## src/rtl/lfsr_multistep.sv

```systemverilog
`default_nettype none
// ============================================================================
// Module      : lfsr_multistep
// Description : Parametrised Fibonacci/Galois LFSR advancing up to MAX_STEP
//               steps per cycle, with lock-up detection, optional recovery,
//               saturating step counter and seed-return pulse.
// Revision    : 1.0 - initial release
// ============================================================================
module lfsr_multistep #(
    parameter int               WIDTH        = 16,
    parameter int               MAX_STEP     = 4,
    parameter logic [WIDTH-1:0] RESET_STATE  = {{(WIDTH-1){1'b0}}, 1'b1},
    parameter int               AUTO_RECOVER = 0,
    parameter int               CNT_W        = 32,
    localparam int              SC_W         = $clog2(MAX_STEP + 1)
) (
    input  logic                clk,
    input  logic                rst,
    input  logic                reinit,
    input  logic                advance,
    input  logic [SC_W-1:0]     step_count,
    input  logic                galois,
    input  logic [WIDTH-1:0]    initial_state,
    input  logic [WIDTH-1:0]    taps,
    output logic [WIDTH-1:0]    out_state,
    output logic [MAX_STEP-1:0] out_bits,
    output logic                out_valid,
    output logic                lockup,
    output logic                seed_hit,
    output logic [CNT_W-1:0]    step_cnt
);

    localparam logic [SC_W-1:0]  c_MAX_N    = SC_W'(MAX_STEP);
    localparam logic [WIDTH-1:0] c_RECOVER  = {{(WIDTH-1){1'b0}}, 1'b1};

    logic [WIDTH-1:0]    r_state;
    logic [WIDTH-1:0]    r_seed;
    logic [MAX_STEP-1:0] r_bits;
    logic                r_valid;
    logic                r_hit;
    logic [CNT_W-1:0]    r_cnt;

    logic [SC_W-1:0]     w_n;
    logic [WIDTH-1:0]    w_chain [0:MAX_STEP];
    logic [WIDTH-1:0]    w_next;
    logic [MAX_STEP-1:0] w_bits;
    logic [CNT_W:0]      w_sum;
    logic [CNT_W-1:0]    w_cnt_next;
    logic                w_recover;

    assign w_n        = (step_count > c_MAX_N) ? c_MAX_N : step_count;
    assign w_chain[0] = r_state;

    // Chain of MAX_STEP single-step stages; stage k+1 is the state after k+1 steps.
    generate
        for (genvar k = 0; k < MAX_STEP; k++) begin : g_step
            localparam logic [SC_W-1:0] c_K = SC_W'(k);
            assign w_chain[k+1] = galois
                ? ({w_chain[k][WIDTH-2:0], 1'b0} ^ (w_chain[k][WIDTH-1] ? taps : '0))
                : {w_chain[k][WIDTH-2:0], ^(w_chain[k] & taps)};
            assign w_bits[k] = (w_n > c_K) & w_chain[k+1][0];
        end
    endgenerate

    always_comb begin
        w_next = w_chain[0];
        for (int i = 1; i <= MAX_STEP; i++) begin
            if (w_n == SC_W'(i)) begin
                w_next = w_chain[i];
            end
        end
    end

    // One extra bit catches the carry so the counter can saturate instead of wrap.
    assign w_sum      = {1'b0, r_cnt} + (CNT_W + 1)'(w_n);
    assign w_cnt_next = w_sum[CNT_W] ? '1 : w_sum[CNT_W-1:0];
    assign w_recover  = (AUTO_RECOVER != 0) && (r_state == '0);

    always_ff @(posedge clk or posedge rst) begin
        if (rst) begin
            r_state <= RESET_STATE;
            r_seed  <= RESET_STATE;
            r_bits  <= '0;
            r_valid <= 1'b0;
            r_hit   <= 1'b0;
            r_cnt   <= '0;
        end else begin
            r_valid <= 1'b0;
            r_hit   <= 1'b0;
            if (reinit) begin
                r_state <= initial_state;
                r_seed  <= initial_state;
                r_cnt   <= '0;
            end else if (advance) begin
                r_valid <= 1'b1;
                if (w_recover) begin
                    r_state <= c_RECOVER;
                    r_bits  <= '0;
                    r_cnt   <= '0;
                end else begin
                    r_state <= w_next;
                    r_bits  <= w_bits;
                    r_cnt   <= w_cnt_next;
                    r_hit   <= (w_n != '0) && (w_next == r_seed);
                end
            end
        end
    end

    assign out_state = r_state;
    assign out_bits  = r_bits;
    assign out_valid = r_valid;
    assign lockup    = (r_state == '0);
    assign seed_hit  = r_hit;
    assign step_cnt  = r_cnt;

endmodule
`default_nettype wire

```

## config.mk

```make
export PLATFORM = asap7
export DESIGN_NAME = lfsr_multistep
export DESIGN_NICKNAME = d
export VERILOG_FILES = /design/src/rtl/lfsr_multistep.sv
export SDC_FILE = /design/constraint.sdc
export NUM_CORES = 1
export LEC_CHECK = 0
export BUFFER_PORTS_ARGS = -buffer_cell BUFx2_ASAP7_75t_R
export CORE_ASPECT_RATIO = 1.75
export CORE_MARGIN = 1
export CORE_UTILIZATION = 55
export CORNER = BC
export CTS_CLUSTER_SIZE = 14
export DETAILED_ROUTE_END_ITERATION = 12
export PLACE_DENSITY = 0.77
export SYNTH_ARGS = -nofsm -noshare
export SYNTH_HDL_FRONTEND = slang
export SYNTH_SLANG_ARGS = --single-unit
```

## constraint.sdc

```tcl
# times in ps, capacitances in fF
create_clock -name clk -period 620 [get_ports clk]
set_input_delay 124 -clock clk [delete_from_list [all_inputs] [get_ports clk]]
set_output_delay 124 -clock clk [all_outputs]
set_load 1 [all_outputs]
```

==> metrics, run 1 <==
CORE AREA 224 sq um; worst hold slack 39.0 ps; post-route DRC violation count 0; Worst VDD drop 1.81 mV; CP required 652 ps; Max Cap Viol 0; clk root buf BUFx4; drt initial violations 247; commonest non-fill, non-tap cell in the layout INVx1; most frequent cells in the layout 103 x INVx1, 94 x BUFx2, 81 x XNOR2x2, 70 x DFFASRHQNx1, 70 x TIEHIx1; DR WL/cell 2.81 um; status complete, no violations; leading register cell type out of synthesis DFFASRHQNx1; most frequent cell on the critical path XNOR2x1; mapped cell area 126 sq um; Hold Crit Depth 1; switching share of total power 41.3%; maximum clock frequency 1.91 GHz; wirelength, routed 3560 um; drt pass-1 iters 4; WS Path Type in2reg; slowest stage delay, CP 53 ps; flops & latches, synth 70; slowest CP cell OR4x2; post-CTS sizing 0; vias per cell 8.16; later-pin clock latency in the skew report 48 ps; Clock Pin Slew Worst Setup and Hold Paths 11 ps; share of layout cells above drive strength 1 38.8%; Post-CTS Setup Bufs 0; H-tree depth 3; vias in the first global route 9399; setup_tns 0 ps; site row count 73; Clock Power Share 17.6%; Crit path max-delay family simple AND/OR/NAND/NOR gates; largest net degree at the start of global routing 59; pre-CTS setup slack 54.4 ps; sequential share of the synthesized area 21.1%; Crit path depth 16; crit share post-route 84.7%; P_leak 0.0818 uW; CTS tree built; Die H 22.0 um; sequential power share 16.4%; PD cells 7210 mW/mm^2; Avg Cell Area, Syn 0.125 sq um; power consumption 986 uW; port bufs 94; internal power 578 uW; Area growth syn-to-layout 8.88%; worst reg2reg path depth 15; Worst Tran Pin Value 139 ps; Psw 407 uW; Tot GR Track Use 14.4%; Layout Skew 3.22 ps; final setup margin 95.1 ps; Yosys warnings 1; cell count after synthesis 1008; synth unique cells 51; num ports 95; ANT cells 0; RSZ-0062 raised after global routing no; fraction of registers with async set/reset 100%; Die ar. 295 sq um; power share of the combinational group 66.0%; arrival time worst endpoint 557 ps; GP Congestion 0.699; remaining antenna violation count 0; CP Max Fanout 15; Final Hold Vio Count 0; Buffers & Inverters on Critical Path 2; Post-CTS Hold Fix Bufs 0; DPL Wire Length 2730 um; non-filler cells, final 1267; placed cells 1252; Clock Path Buffers 2; CTS sink cnt 70; Vias 10300; number of CTS-inserted buffers 9; Startpoint Class input pin; HP Class reg2reg; Initial Utilization 56.2%; NumNets Final 1159; count of pins over their slew limit 0; Setup crit end kind flip-flop; first-pass GRT wire length 5230 um; setup violators final 0; GRT Residual Overflow 0; Rel. slew slack 56.5%; min Tclk post-route 525 ps; die outline width 13.4 um; critical path cell sequence BUFx2 -> INVx1 -> OR4x2 -> AND3x1 -> XOR2x2 -> OA221x2 -> XNOR2x1 -> XNOR2x1 -> XNOR2x1 -> XNOR2x1 -> XNOR2x1 -> AO21x2 -> AND3x1 -> OR4x1 -> NAND3x1 -> AND4x2
## metrics by stage
stage          utilization, %  instance area [sq um]
6_report                 61.1                    137
3_3_place_gp             60.0                    134
3_5_place_dp             60.0                    134
5_1_grt                  61.1                    137
4_1_cts                  61.1                    137
2_1_floorplan               -                    129
## per-layer routing
layer / routed length [um] / GRT usage (%)
M2: 980 / 26.3
M3: 1980 / 33.7
M4: 354 / 2.69
M5: 240 / 6.67
M6: 0 / 0
M7: 0 / 0
## sequential cells by signal, summed over array words and instances (netlist names)
register,flops
out_valid,1
out_bits,4
step_cnt,32
seed_hit,1
r_seed,16
out_state,16
## cell families after synthesis
logic type | share of synthesized area (%)
compound gates | 28.1
xor+xnor | 17.0
fa+ha+maj | 0.325
simple gates | 23.8
flops | 21.1
other cells | 0.0349
buf+inv | 9.58
## cells in the mapped netlist, types with 3 or more instances
master,number,area share [%]
AND2x2,52,3.6
AND2x4,3,0.35
AND3x1,57,4.0
AND4x1,19,1.5
AND5x1,4,0.37
AO21x1,57,4.0
AO221x1,30,3.5
AO222x2,6,0.84
AO22x1,3,0.31
AO31x2,4,0.74
AO32x1,20,1.9
AOI211x1,6,0.84
AOI21x1,18,1.7
AOI221x1,4,0.65
AOI22x1,4,0.46
BUFx2,49,2.8
BUFx3,21,1.5
BUFx6f,7,0.81
DFFASRHQNx1,70,21
INVx1,104,3.6
INVx2,7,0.33
NAND2x1,57,4.0
NOR2x1,30,2.1
NOR3x1,3,0.38
OA211x2,40,3.7
OA21x2,58,4.7
OA31x2,9,1.6
OAI21x1,12,1.1
OAI22x1,11,1.3
OR2x2,21,1.5
OR3x1,54,3.8
OR4x1,13,1.1
OR5x1,5,0.46
XNOR2x1,30,4.2
XNOR2x2,81,10
XOR2x2,17,2.2
## area by class of cell
type	count	area, sq um
sequential	70	26.5
timing repair buffer	109	8.22
inverter	112	5.12
clock inverter	4	0.350
tie	70	3.06
tap	146	4.26
multi-input combinational	745	86.9
fill	1275	86.9
clock buffer	11	2.20
## power groups by stage
| stage | Sequential [uW] | Combinational [uW] | Clock [uW] |
|---|---|---|---|
| 6_report | 162 | 651 | 173 |
| 5_1_grt | 162 | 667 | 180 |
| 4_1_cts | 161 | 644 | 174 |
| 3_5_place_dp | 164 | 641 | 0 |
| 3_3_place_gp | 164 | 639 | 0 |
| 2_1_floorplan | 152 | 579 | 0 |
## final timing paths
check | startpoint | end | slack, ps
min in group asynchronous | rst | step_cnt[27] | 85
hold reg to reg | step_cnt[2] | step_cnt[2] | 39
setup reg to reg | out_state[15] | seed_hit | 122
max in group asynchronous | rst | out_valid | 441
hold / removal | step_cnt[2] | step_cnt[2] | 39
setup / recovery | taps[15] | seed_hit | 95
## worst reg2reg max path: stages, from the launching register on
cell	delay (ps)
DFFASRHQNx1	45
INVx2	43
AO31x2	54
AND3x1	62
XOR2x2	38
OA221x2	29
XNOR2x1	18
XNOR2x1	18
XNOR2x1	18
XNOR2x1	25
XNOR2x1	22
AO21x2	20
AND3x1	14
OR4x1	35
NAND3x1	16
AND4x2	27
Power figures use the tool's default switching activity.
==> inputs of run 2 (changes only) <==
--- a/config.mk
+++ b/config.mk
@@ -5,6 +5,7 @@
 export SDC_FILE = /design/constraint.sdc
 export NUM_CORES = 1
 export LEC_CHECK = 0
+export ABC_AREA = 1
 export BUFFER_PORTS_ARGS = -buffer_cell BUFx2_ASAP7_75t_R
 export CORE_ASPECT_RATIO = 1.75
 export CORE_MARGIN = 1
@@ -12,7 +13,7 @@
 export CORNER = BC
 export CTS_CLUSTER_SIZE = 14
 export DETAILED_ROUTE_END_ITERATION = 12
-export PLACE_DENSITY = 0.77
+export PLACE_DENSITY = 0.8
 export SYNTH_ARGS = -nofsm -noshare
 export SYNTH_HDL_FRONTEND = slang
 export SYNTH_SLANG_ARGS = --single-unit
==> constraint.sdc (replaced) <==
# times in ps, capacitances in fF
create_clock -name clk -period 475 [get_ports clk]
set_input_delay 95 -clock clk [delete_from_list [all_inputs] [get_ports clk]]
set_output_delay 95 -clock clk [all_outputs]
set_load 1 [all_outputs]
==> metrics, run 2 <==
status complete, no violations (unchanged); number of CTS-inserted buffers 9 (unchanged); M2 WL 756 um (was 980 um); GP Congestion 0.604 (was 0.699); CTS sink cnt 70 (unchanged); commonest non-fill, non-tap cell in the layout INVx1 (unchanged); drt pass-1 iters 4 (unchanged); setup_tns 0 ps (unchanged); flop2flop setup slack 49 ps (was 122 ps); DR WL/cell 2.10 um (was 2.81 um); port bufs 94 (unchanged); NumNets Final 1184 (was 1159); Hold Crit Depth 1 (unchanged); area leader, netlist DFFASRHQNx1 (unchanged); min Tclk post-route 431 ps; CORE AREA 210 sq um (was 224 sq um); share of layout cells above drive strength 1 33.2% (was 38.8%); Worst VDD drop 5.26 mV (was 1.81 mV); worst hold slack 39.5 ps (was 39.0 ps); GRT Residual Overflow 0 (unchanged); slowest CP cell XOR2x2 (was OR4x2); arrival time worst endpoint 463 ps (was 557 ps); R2R Path End seed_hit (unchanged); DPL Wire Length 2230 um (was 2730 um); most frequent cell on the critical path NAND2x1 (was XNOR2x1); Hold Crit Start step_cnt[13] (was step_cnt[2]); final core area utilization 63.9% (was 61.1%); vias per cell 6.81 (was 8.16); Clock Power Share 18.2% (was 17.6%); wire length on M3 1600 um (was 1980 um); Clock Pin Slew Worst Setup and Hold Paths 10 ps (was 11 ps); most frequent cells in the layout 110 x INVx1, 101 x NOR2x1, 94 x AO21x1, 94 x BUFx2, 89 x NAND2x1 (was 103 x INVx1, 94 x BUFx2, 81 x XNOR2x2, 70 x DFFASRHQNx1, 70 x TIEHIx1); WS Path Type in2reg (unchanged); number of flip-flops in the largest register 32 (unchanged); Area growth syn-to-layout 15.2% (was 8.88%); Crit. Startpoint galois (was taps[15]); largest net degree at the start of global routing 45 (was 59); switching share of total power 44.8% (was 41.3%); num ports 95 (unchanged); Layout Skew 3.21 ps (was 3.22 ps); Synth area leaders DFFASRHQNx1 23%, NOR2x1 7.6%, AO21x1 7.1%, NAND2x1 6.7%, XOR2x2 5.5% (was DFFASRHQNx1 21%, XNOR2x2 10%, OA21x2 4.7%, XNOR2x1 4.2%, AND3x1 4.0%); Post-CTS Hold Fix Bufs 0 (unchanged); later-pin clock latency in the skew report 49 ps (was 48 ps); share of the synthesized area in the top cell type 22.8% (was 21.1%); critical path cell sequence BUFx2 -> NAND2x2 -> NOR2x1 -> NAND2x2 -> NAND2x2 -> INVx8 -> NAND2x1 -> XNOR2x1 -> NAND2x1 -> XNOR2x1 -> XOR2x1 -> INVx1 -> AOI21x1 -> NOR2x1 -> XOR2x2 -> INVx1 -> NAND2x1 -> NAND2x1 -> AOI21x1 -> NAND2x1 -> AOI21x1 -> OAI21x1 -> AND2x2 -> NOR2x2 (was BUFx2 -> INVx1 -> OR4x2 -> AND3x1 -> XOR2x2 -> OA221x2 -> XNOR2x1 -> XNOR2x1 -> XNOR2x1 -> XNOR2x1 -> XNOR2x1 -> AO21x2 -> AND3x1 -> OR4x1 -> NAND3x1 -> AND4x2); Clock Path Buffers 2 (unchanged); setup violators final 0 (unchanged); HP Class reg2reg (unchanged); count of pins over their slew limit 0 (unchanged); CP required 507 ps (was 652 ps); Max Cap Viol 0 (unchanged); M4 routed WL 236 um (was 354 um); sequential power share 15.9% (was 16.4%); flops & latches, synth 70 (unchanged); cell count after synthesis 957 (was 1008); Yosys warnings 1 (unchanged); P_leak 0.0781 uW (was 0.0818 uW); sequential share of the synthesized area 22.8% (was 21.1%); worst reg2reg path depth 20 (was 15); design area 134 sq um (was 137 sq um); Post-CTS Setup Bufs 0 (unchanged); ANT cells 0 (unchanged); CP Max Fanout 10 (was 15); power consumption 1240 uW (was 986 uW); Worst Tran Pin Value 171 ps (was 139 ps); placed inst area 132 sq um (was 134 sq um); die outline width 13.0 um (was 13.4 um); top cells by count, synth 111 x INVx1, 101 x NOR2x1, 94 x AO21x1 (was 104 x INVx1, 81 x XNOR2x2, 70 x DFFASRHQNx1); post-CTS sizing 0 (unchanged); clk root buf BUFx4 (unchanged); crit share post-route 90.7%; most common cell in the netlist INVx1 (unchanged); worst-case hold path end point step_cnt[13] (was step_cnt[2]); Final Hold Vio Count 0 (unchanged); mapped cell area 117 sq um (was 126 sq um); wirelength, routed 2710 um (was 3560 um); Setup crit end kind flip-flop (unchanged); # fillers 1194 (was 1275); Psw 556 uW (was 407 uW); slowest stage delay, CP 29 ps (was 53 ps); maximum clock frequency 2.32 GHz; remaining antenna violation count 0 (unchanged); Vias 8766 (was 10300); Die ar. 276 sq um (was 295 sq um); post-route DRC violation count 0 (unchanged); H-tree depth 3 (unchanged); Tot GR Track Use 12.1% (was 14.4%); leading register cell type out of synthesis DFFASRHQNx1 (unchanged); Avg Cell Area, Syn 0.122 sq um (was 0.125 sq um); internal power 685 uW (was 578 uW); Initial Utilization 55.5% (was 56.2%); vias in the first global route 8592 (was 9399); fraction of registers with async set/reset 100% (unchanged); Startpoint Class input pin (unchanged); Die H 21.3 um (was 22.0 um); Reg-to-Reg Start out_state[15] (unchanged); synth unique cells 46 (was 51); PD cells 9240 mW/mm^2 (was 7210 mW/mm^2); site row count 71 (was 73); power share of the combinational group 65.8% (was 66.0%); Rel. slew slack 46.6% (was 56.5%); RSZ-0062 raised after global routing no (unchanged); CTS tree built (unchanged); first-pass GRT wire length 4210 um (was 5230 um); drt initial violations 146 (was 247)
run 2: cell types whose count changed after synthesis, moves of 22 or more:
cell and delta:
AO21x1 +37, OR3x1 -53, AND3x1 -32, XOR2x2 +23, OAI21x1 +34, BUFx2 -23, NAND2x1 +32, XNOR2x2 -61
OA211x2 -39, NOR2x1 +71, AO22x1 +22
run 2: per-stage QoR:
stage	std cells	setup slack, ps
6_report	1288	44.4
5_1_grt	1288	34.2
4_1_cts	1288	48.5
3_5_place_dp	1273	0.280
3_3_place_gp	1273	2.65
2_1_floorplan	1026	2.27
run 2: critical path, delay by kind of cell:
kind,cells,cell delay (ps)
AOI/OAI and AO/OA,4,47
xor gates and xnor gates,4,97
buffers and inverters,4,55
and+or+nand+nor,12,159
run 2: metal layers:
layer	global-route usage [%]	vias up	part of all wire, %
M5	4.11	0	4.3
M1	-	3384	-
M4	2.22	80	8.7
M2	21.6	4816	28
M7	0	-	0
M3	29.6	486	59
M6	0	0	0
run 2: worst max-delay path by stage:
| stage | slack (ps) | end | cells after the start |
|---|---|---|---|
| finish | 44 | seed_hit | 24 |
| global route | 34 | seed_hit | 25 |
| CTS | 49 | seed_hit | 24 |
| detailed placement | 0.3 | seed_hit | 24 |
| global placement | 3 | step_cnt[23] | 21 |
| floorplan | 2 | step_cnt[23] | 20 |
run 2: cell families (layout without fill, tap and decap cells):
logic type,after synthesis,after routing,share of synthesized area [%]
other cells,1,70,0.0375
buf+inv,182,302,9.36
simple gates,333,333,28.5
fa+ha+maj,2,2,0.350
flops,70,70,22.8
compound gates,281,281,26.6
xor+xnor,88,88,12.5
run 2: area by class of cell:
cell class	count	area, sq um	area share [%]
clock buffers	11	2.20	1.64
well taps	142	4.14	3.08
flip-flops and latches	70	26.5	19.8
repair buffers	147	11.8	8.77
tie cells	70	3.06	2.28
inverters	140	6.72	5.00
clock inverters	4	0.350	0.260
multi-input cells	704	79.5	59.2
run 2: power by group through the flow:
stage                     clock (uW)  sequential (uW)  combinational [uW]
final                            227              198                 817
after global routing             236              198                 846
after CTS                        229              197                 817
after detailed placement           0              201                 813
after global placement             0              200                 807
after floorplan                    0              197                 705
==> inputs of run 3 (changes only) <==
--- a/config.mk
+++ b/config.mk
@@ -14,6 +14,7 @@
 export CTS_CLUSTER_SIZE = 14
 export DETAILED_ROUTE_END_ITERATION = 12
 export PLACE_DENSITY = 0.8
+export RECOVER_POWER = 25
 export SYNTH_ARGS = -nofsm -noshare
 export SYNTH_HDL_FRONTEND = slang
 export SYNTH_SLANG_ARGS = --single-unit
==> metrics, run 3 (same netlist as run 2, synthesis figures left out) <==
flop2flop setup slack 49 ps (about the same); WS Path Type in2reg (unchanged); Hold Crit Depth 1 (unchanged); min Tclk post-route 431 ps (unchanged); Final Hold Vio Count 0 (unchanged); Clock Path Buffers 2 (unchanged); Die ar. 276 sq um (unchanged); most frequent cells in the layout 111 x INVx1, 101 x NOR2x1, 97 x BUFx2, 94 x AO21x1, 89 x NAND2x1 (was 110 x INVx1, 101 x NOR2x1, 94 x AO21x1, 94 x BUFx2, 89 x NAND2x1); Startpoint Class input pin (unchanged); PD cells 9240 mW/mm^2 (about the same); arrival time worst endpoint 463 ps (about the same); setup violators final 0 (unchanged); worst-case hold path end point step_cnt[13] (unchanged); ANT cells 0 (unchanged); DPL Wire Length 2230 um (unchanged); Reg-to-Reg Start out_state[15] (unchanged); HP Class reg2reg (unchanged); Worst Tran Pin Value 298 ps (was 171 ps); drt initial violations 146 (unchanged); later-pin clock latency in the skew report 49 ps (about the same); NumNets Final 1184 (unchanged); number of CTS-inserted buffers 9 (unchanged); Clock Pin Slew Worst Setup and Hold Paths 10 ps (about the same); crit share post-route 90.7% (unchanged); Area growth syn-to-layout 15.2% (about the same); GRT Residual Overflow 0 (unchanged); post-CTS sizing 0 (unchanged); # fillers 1196 (was 1194); P_leak 0.0780 uW (was 0.0781 uW); Die H 21.3 um (unchanged); clk root buf BUFx4 (unchanged); Layout Skew 3.21 ps (unchanged); CTS sink cnt 70 (unchanged); vias in the first global route 8592 (unchanged); drt pass-1 iters 4 (unchanged); port bufs 94 (unchanged); GP Congestion 0.604 (unchanged); Rel. slew slack 6.78% (was 46.6%); Post-CTS Setup Bufs 0 (unchanged); setup_tns 0 ps (unchanged); first-pass GRT wire length 4210 um (unchanged); maximum clock frequency 2.32 GHz (unchanged); Max Cap Viol 0 (unchanged); CP required 507 ps (about the same); worst reg2reg path depth 20 (unchanged); number of flip-flops in the largest register 32 (unchanged); share of layout cells above drive strength 1 33.2% (about the same); num ports 95 (unchanged); R2R Path End seed_hit (unchanged); DR WL/cell 2.10 um (unchanged); CTS tree built (unchanged); site row count 71 (unchanged); RSZ-0062 raised after global routing no (unchanged); Worst VDD drop 5.26 mV (about the same); post-route DRC violation count 0 (unchanged); remaining antenna violation count 0 (unchanged); vias per cell 6.81 (about the same); Post-CTS Hold Fix Bufs 0 (unchanged); Tot GR Track Use 12.1% (unchanged); Initial Utilization 55.5% (unchanged); CORE AREA 210 sq um (unchanged); Setup crit end kind flip-flop (unchanged); count of pins over their slew limit 0 (unchanged); CP Max Fanout 10 (unchanged); status complete, no violations (unchanged); commonest non-fill, non-tap cell in the layout INVx1 (unchanged); H-tree depth 3 (unchanged); Hold Crit Start step_cnt[13] (unchanged); die outline width 13.0 um (unchanged); Vias 8765 (was 8766); power consumption 1240 uW (about the same); largest net degree at the start of global routing 45 (unchanged); wirelength, routed 2710 um (unchanged)
run 3: cell types whose count changed in the layout (fill, tap and decap cells not counted):
cell,before,now
BUFx3,48,45
INVx1,110,111
BUFx2,94,97
INVx2,26,25
run 3: routing by layer:
layer | part of all wire (%) | wire length [um] | global-route usage [%]
M2 | 28 | 756 | 21.6
M3 | 59 | 1600 | 29.6
M4 | 8.7 | 236 | 2.22
M5 | 4.3 | 117 | 4.11
M6 | 0 | 0 | 0
M7 | 0 | 0 | 0
run 3: area by class of cell:
cell class              instances  area (sq um)  share of cell area, %
clock buffers                  11          2.20                   1.64
clock inverters                 4         0.350                  0.261
inverters                     140          6.71                   4.99
multi-input cells             704          79.5                   59.2
flip-flops and latches         70          26.5                   19.8
well taps                     142          4.14                   3.08
tie cells                      70          3.06                   2.28
repair buffers                147          11.7                   8.74
run 3: worst max-delay path: stages:
cell	delay, ps
BUFx2	20
NAND2x2	16
NOR2x1	13
NAND2x2	19
NAND2x2	16
INVx8	15
NAND2x1	12
XNOR2x1	23
NAND2x1	15
XNOR2x1	21
XOR2x1	23
INVx1	11
AOI21x1	11
NOR2x1	9
XOR2x2	29
INVx1	9
NAND2x1	13
NAND2x1	9
AOI21x1	10
NAND2x1	9
AOI21x1	13
OAI21x1	13
AND2x2	21
NOR2x2	7
run 3: power by group:
part	internal, uW	leakage, uW	switching [uW]
clock	133	0.00236	93.0
sequential	178	0.00756	20.3
combinational	374	0.0681	443
total	685	0.0780	556
run 3: through the flow:
step           setup WS (ps)  instance area [sq um]  hold slack (ps)  utilization, %  instances
3_3_place_gp            2.65                    132             38.9            62.7       1273
6_report                44.4                    134             39.5            63.9       1288
5_1_grt                 34.2                    134             40.8            63.9       1288
4_1_cts                 48.5                    134             39.9            63.9       1288
3_5_place_dp           0.280                    132             38.9            62.7       1273
2_1_floorplan           2.27                    120             37.9               -       1026
run 3: worst max-delay path by stage:
stage / start / slack [ps] / end / cells after the start
floorplan: step_count[2] / 2 / step_cnt[23] / 20
global placement: step_count[0] / 3 / step_cnt[23] / 21
detailed placement: galois / 0.3 / seed_hit / 24
CTS: galois / 49 / seed_hit / 24
global route: galois / 34 / seed_hit / 25
finish: galois / 44 / seed_hit / 24
